### config.mk
export PLATFORM = ihp-sg13g2
export DESIGN_NAME = instr_memory_loadable
export DESIGN_NICKNAME = d
export VERILOG_FILES = /design/src/rtl/instr_memory_loadable.sv
export SDC_FILE = /design/constraint.sdc
export NUM_CORES = 2
export LEC_CHECK = 0
export BUFFER_PORTS_ARGS = -buffer_cell sg13g2_buf_4
export CORE_MARGIN = 17
export CORE_UTILIZATION = 30
export CTS_BUF_LIST = sg13g2_buf_2 sg13g2_buf_4 sg13g2_buf_8
export DETAILED_ROUTE_END_ITERATION = 12
export RECOVER_POWER = 50
export SYNTH_ARGS = -nofsm -noshare
export SYNTH_HDL_FRONTEND = slang
export SYNTH_SLANG_ARGS = --single-unit
### constraint.sdc
create_clock -name clk -period 1.49 [get_ports clk]
set_clock_uncertainty 0.15 [all_clocks]
set_input_delay 0.0745 -clock clk [delete_from_list [all_inputs] [get_ports clk]]
set_output_delay 0.0745 -clock clk [all_outputs]
set_load 0.005 [all_outputs]
### src/rtl/instr_memory_loadable.sv
`default_nettype none
// ============================================================================
// instr_memory_loadable : run-time loadable LC2K instruction memory, 1-cycle fetch
// Revision 1.0
// ============================================================================
module instr_memory_loadable #(
    parameter int               WIDTH     = 32,
    parameter int               DEPTH     = 64,
    parameter int               ADDR_W    = 6,
    parameter logic [WIDTH-1:0] HALT_WORD = 32'd25165824
) (
    input  logic              clk,
    input  logic              rst_n,
    input  logic              load_start,
    input  logic              load_valid,
    input  logic [WIDTH-1:0]  load_data,
    input  logic              load_last,
    output logic              load_ready,
    output logic              load_done,
    input  logic              fetch_req,
    input  logic [31:0]       fetch_addr,
    output logic              fetch_valid,
    output logic [WIDTH-1:0]  fetch_instr,
    output logic              fetch_err,
    output logic [ADDR_W:0]   prog_len,
    output logic              busy
);

    typedef enum logic [1:0] {
        ST_IDLE = 2'd0,
        ST_LOAD = 2'd1,
        ST_RUN  = 2'd2
    } state_t;

    localparam logic [ADDR_W:0] c_one   = (ADDR_W+1)'(1);
    localparam logic [ADDR_W:0] c_depth = (ADDR_W+1)'(DEPTH);

    state_t             state_q, state_d;
    logic [ADDR_W:0]    wr_ptr_q, wr_ptr_d;
    logic [ADDR_W:0]    prog_len_q, prog_len_d;
    logic               load_done_q, load_done_d;
    logic               fetch_valid_q, fetch_valid_d;
    logic [WIDTH-1:0]   fetch_instr_q, fetch_instr_d;
    logic               fetch_err_q, fetch_err_d;
    logic [WIDTH-1:0]   mem_q [DEPTH];

    logic               w_accept;
    logic               w_fetch_hit;
    logic [ADDR_W:0]    w_ptr_inc;

    assign load_ready  = (state_q == ST_LOAD) && (wr_ptr_q < c_depth);
    assign w_accept    = load_ready && load_valid && !load_start;
    assign w_ptr_inc   = wr_ptr_q + c_one;
    // Full-width compare: a PC past 2^ADDR_W must not alias into the program.
    assign w_fetch_hit = fetch_addr < 32'(prog_len_q);

    always_comb begin
        state_d       = state_q;
        wr_ptr_d      = wr_ptr_q;
        prog_len_d    = prog_len_q;
        load_done_d   = 1'b0;
        fetch_valid_d = 1'b0;
        fetch_instr_d = fetch_instr_q;
        fetch_err_d   = fetch_err_q;
        if (load_start) begin
            state_d    = ST_LOAD;
            wr_ptr_d   = '0;
            prog_len_d = '0;
        end else begin
            case (state_q)
                ST_LOAD: begin
                    if (w_accept) begin
                        wr_ptr_d = w_ptr_inc;
                        if (load_last || (w_ptr_inc == c_depth)) begin
                            state_d     = ST_RUN;
                            prog_len_d  = w_ptr_inc;
                            load_done_d = 1'b1;
                        end
                    end
                end
                ST_RUN: begin
                    if (fetch_req) begin
                        fetch_valid_d = 1'b1;
                        if (w_fetch_hit) begin
                            fetch_instr_d = mem_q[fetch_addr[ADDR_W-1:0]];
                            fetch_err_d   = 1'b0;
                        end else begin
                            fetch_instr_d = HALT_WORD;
                            fetch_err_d   = 1'b1;
                        end
                    end
                end
                default: ;
            endcase
        end
    end

    always_ff @(posedge clk or negedge rst_n) begin
        if (!rst_n) begin
            state_q       <= ST_IDLE;
            wr_ptr_q      <= '0;
            prog_len_q    <= '0;
            load_done_q   <= 1'b0;
            fetch_valid_q <= 1'b0;
            fetch_instr_q <= '0;
            fetch_err_q   <= 1'b0;
        end else begin
            state_q       <= state_d;
            wr_ptr_q      <= wr_ptr_d;
            prog_len_q    <= prog_len_d;
            load_done_q   <= load_done_d;
            fetch_valid_q <= fetch_valid_d;
            fetch_instr_q <= fetch_instr_d;
            fetch_err_q   <= fetch_err_d;
        end
    end

    // Storage is deliberately not reset; prog_len gates every read.
    always_ff @(posedge clk) begin
        if (w_accept) begin
            mem_q[wr_ptr_q[ADDR_W-1:0]] <= load_data;
        end
    end

    assign load_done   = load_done_q;
    assign fetch_valid = fetch_valid_q;
    assign fetch_instr = fetch_instr_q;
    assign fetch_err   = fetch_err_q;
    assign prog_len    = prog_len_q;
    assign busy        = (state_q != ST_RUN);

endmodule
`default_nettype wire

# Word level (Yosys, flattened, before mapping)
# Memories as Yosys holds them, arrays and structs flattened.
# Cells that the tools add are included.
# Widths: inputs -> output; s select.
# word_totals
regBits	51
mem_bits_rw	2048
in_bits	70
memories	1
# memory_table
memory	depth	width	rd	rd_clocked_by_memory_dff	write_ports	line_no	rtl
mem_q	64	32	1	0	1	45	logic [WIDTH-1:0] mem_q [DEPTH];
# classes
add_sub_neg	1
order_cmp	2
eq_ne	4
mux	22
n_bitwise	1
reduce_logical	11
# ops
op	n
$mux 7	7
$lt 32x7->1	1
$mux 32	1
$mux 1	10
$mux 2	4
$add 7x1->7 const B	1
$eq 7x7->1 const B	1
$lt 7x7->1 const B	1
$reduce_and 3->1	2
$reduce_bool 2->1	3
$logic_and 1x1->1	3
$eq 2x1->1 const B	1
$eq 2x2->1 const B	1
$ne 2x2->1 const B	1
$reduce_and 2->1	1
$logic_not 1->1	1
$logic_or 1x1->1	1
$not 1->1	1

# Depth between registers and ports, before layout
# logic_depth
ltp_word	7
ltp_mapped	12
mapped_depth_nobuf	6

# Least setup slack after synthesis
# OpenSTA, ideal clock, no wires.
# synth_timing
path_kind	register to register
startpoint	register state_q[1]
endpoint	memory mem_q[56][11]
t_arrival_ps	1264
setup_slack_ps	-42
stages_incl_launch_ff	13
n_path_buf	6
path_cell_list	dfrbpq_1 buf_8 nor2_2 and3_1 buf_4 nand3b_1 buf_4 nor2_1 buf_8 nand2_1 buf_4 buf_16 mux2_1
# synth_via
elab_chain_len	6
# synth_rtl
element	line_no	rtl
from (decl)	38	state_t state_q, state_d;
from (signal assigned)	108	state_q <= state_d;
$eq 2x1->1	51	assign load_ready = (state_q == ST_LOAD) && (wr_ptr_q < c_depth);
$logic_and 1x1->1	51	
$logic_and 1x1->1 (2 in a row)	52	assign w_accept = load_ready && load_valid && !load_start;
$mux 1	120	if (w_accept) begin
$mux 1 (not written as such)	121	mem_q[wr_ptr_q[ADDR_W-1:0]] <= load_data;
to (decl)	45	
# No other way between the ends.

# Worst setup path in the final report
# layout_timing
startpoint	register wr_ptr_q[6]
endpoint	memory mem_q[60][25]
# layout_via
elab_chain_len	6
# layout_rtl
element	line_no	rtl
from (decl)	39	logic [ADDR_W:0] wr_ptr_q, wr_ptr_d;
from (signal assigned)	109	wr_ptr_q <= wr_ptr_d;
$lt 7x7->1	51	
$logic_and 1x1->1	51	
$logic_and 1x1->1 (2 in a row)	52	
$mux 1	120	
$mux 1 (not written as such)	121	
# No other way between the ends.

==> summary.txt <==
CORE AREA - 599000 µm²
IO Pins - 114
Final setup viols - 2093
synthesized cell area - 181000 µm²
Finished Cell Area - 229000 µm²
Slew Limit Headroom - 82.8%
CP delay by family, top - buffers and inverters
Detail Placement HPWL - 336000 µm
max-fanout violation count - 0
Final period util - 130%
Cell Rows - 204
GRT Total Usage - 8.38%
Final Hold Viols - 2
global-route wire length before repair - 616000 µm
Synth area leaders - dfrbpq_1 (57%), mux2_1 (22%), mux4_1 (10%), buf_16 (2.1%), buf_8 (1.9%)
Final min period - 1.94 ns
Top FF cell, synth - dfrbpq_1
Worst path max stage delay - 0.21 ns
cell with the most instances after synthesis - mux2_1
most frequent cells after synthesis - mux2_1 (2163), dfrbpq_1 (2099), mux4_1 (484)
clk sinks - 2099
residual DRC count - 0
post-layout util - 38.2%
die height - 810 µm
via count - 61500
initial core utilization - 30.2%
Die W - 810 µm
IO Port Bufs - 113
CP cell instances - nor2_2, buf_1, and3_2, nand3b_1, buf_4, buf_1, nor2_2, buf_1, nand2_2, buf_8, buf_4, mux2_1
Levels on crit path - 12
Worst Hold Class - in2reg
Setup TNS - -645.25 ns
Area Overhead vs Synth - 26.3%
Critical Path Start Type - register
TritonCTS clock tree - done
critical path type - reg2reg
syn_area_per_cell - 28.5 µm²
Final Hold Slack - -0.376 ns
Final Max Tran Viols - 0
cts bufs inserted - 336
die area - 657000 µm²
Synth Register Bits - 2099
setup ws final - -0.449 ns
PD cells - 523 nW/µm²
Seq/Total Area, Yosys - 56.9%
placed instance area - 208000 µm²
initial antenna violation count - 11
Buffers & Inverters on Critical Path - 6
total grt overflow - 0
worst-path fanout max - 7
via/cell ratio - 6.17
Max Fclk - 516 MHz
drt total wl - 445000 µm
nets - 9983
Slowest-stage cell, CP - dfrbpq_2
FF-to-FF path depth - 12
leading area contributor after synthesis - dfrbpq_1
WP data required - 1.73 ns
DRT Pass-1 Iters - 5
share of post-route cells with drive strength above 1 - 16.2%
vias in the first global route - 66300
worst skew pair latency - 0.53 ns
Tapcells - 0
crit end category - register
most used cell, CP - buf_1
gpl congestion - 0.496
YS warnings - 1
failing checks - hold timing, setup timing
Root Driver - buf_8
RSZ-0062 raised after global routing - true
worst slew pin tran - 0.432 ns
LEAKAGE - 25100 nW
area share of the largest cell type after synthesis - 56.9%
status - finished with violations
CTS hold repair buffers - 95
Max Root-Sink Buffers - 4
drt initial violations - 3275
largest net degree at the start of global routing - 9
max cap viols - 0
VDD IR-drop max - 0.0172 V
Yosys cell types - 36
Tot Pwr - 119 mW
H-tree levels - 6
Worst EP arrival - 2.18 ns
hold path depth - 2
Mapped Cells - 6350
final antenna-violating net count - 0
DR WL/cell - 44.7 µm
Worst-path clk slew - 0.03 ns
state kept, by name, summed over array words and instances, names as in the netlist:
register and count:
fetch_err 1, fetch_instr 32, fetch_valid 1, load_done 1, mem_q 2048, prog_len 7, state_q 2, wr_ptr_q 7
layer usage:
metal   share of wire [%]  vias to the layer above  wire [µm]  global-route usage, %
Metal1                  -                    30700          -                      -
Metal2                 49                    29600     219000                   18.5
Metal3                 49                     1074     216000                   15.0
Metal4                2.1                       20       9490                  0.240
Metal5              0.024                        -        106                 0.0107
stage by stage:
step	worst slack (ns)	std cells	hold WS, ns
floorplan	-0.0328	8397	0.0215
CTS	-0.389	9820	-0.526
detailed placement	-0.892	9270	0.137
finish	-0.449	9963	-0.376
global route	-0.554	9962	-0.532
global placement	-0.815	9269	0.124
cell type report:
class,count,area (µm²)
clock buffers,385,9080
repair buffers,1952,36000
flip-flops and latches,2099,103000
multi-input cells,3457,65700
tie cells,2048,14900
diodes,1,5.44
clock inverters,2,16.3
fillers,34700,370000
inverters,19,103
logic make-up (layout without fill, tap and decap cells):
kind of cell,count (synthesis),in the layout,share of synthesized area [%]
muxes,2647,2647,31.9
DFF,2099,2099,56.9
and+or+nand+nor,426,426,2.10
xor gates and xnor gates,11,11,0.0883
other,1,2049,0.00401
buffers and inverters,793,2358,6.94
AOI/OAI and AO/OA,373,373,2.12
layout by cell type (no fill, tap or decap), types with 16 or more instances in the layout:
master         instances
nor2_2                34
nor4_1                22
and2_1                16
buf_16               336
o21ai_1               94
dfrbpq_1            2096
nand2b_1              56
a21oi_1               81
buf_1                706
nand3_1               19
tiehi               2048
inv_1                 20
buf_8                750
a22oi_1              167
nor2b_1               33
a221oi_1              24
buf_4                247
nand2_2               33
nand2_1               67
nor2_1                82
dlygate4sd3_1         95
buf_2                203
mux2_1              2163
mux4_1               484
final timing paths:
path / startpoint / endpoint / slack [ns]
setup / recovery: wr_ptr_q[6] / mem_q[60][25] / -0.45
hold / removal: load_start / state_q[1] / -0.38
setup reg to reg: wr_ptr_q[6] / mem_q[60][25] / -0.45
hold reg to reg: fetch_instr[20] / fetch_instr[20] / 0.15
max in group asynchronous: rst_n / fetch_instr[9] / 0.26
min in group asynchronous: rst_n / fetch_instr[4] / 0.36
power by group:
group | internal, mW | switching (mW)
logic | 3.56 | 3.25
clock network | 19.0 | 15.4
registers | 77.8 | 0.458
what timing repair did:
action                                 in CTS  in global routing
setup endpoints to repair                2091               2097
cloned                                      0                  0
setup buffers                              85                169
gates resized for setup                   202                530
endpoints found under the hold margin    2116                  6
pin swaps                                  37                 31
No activity file was read; power rests on OpenSTA's default activity.
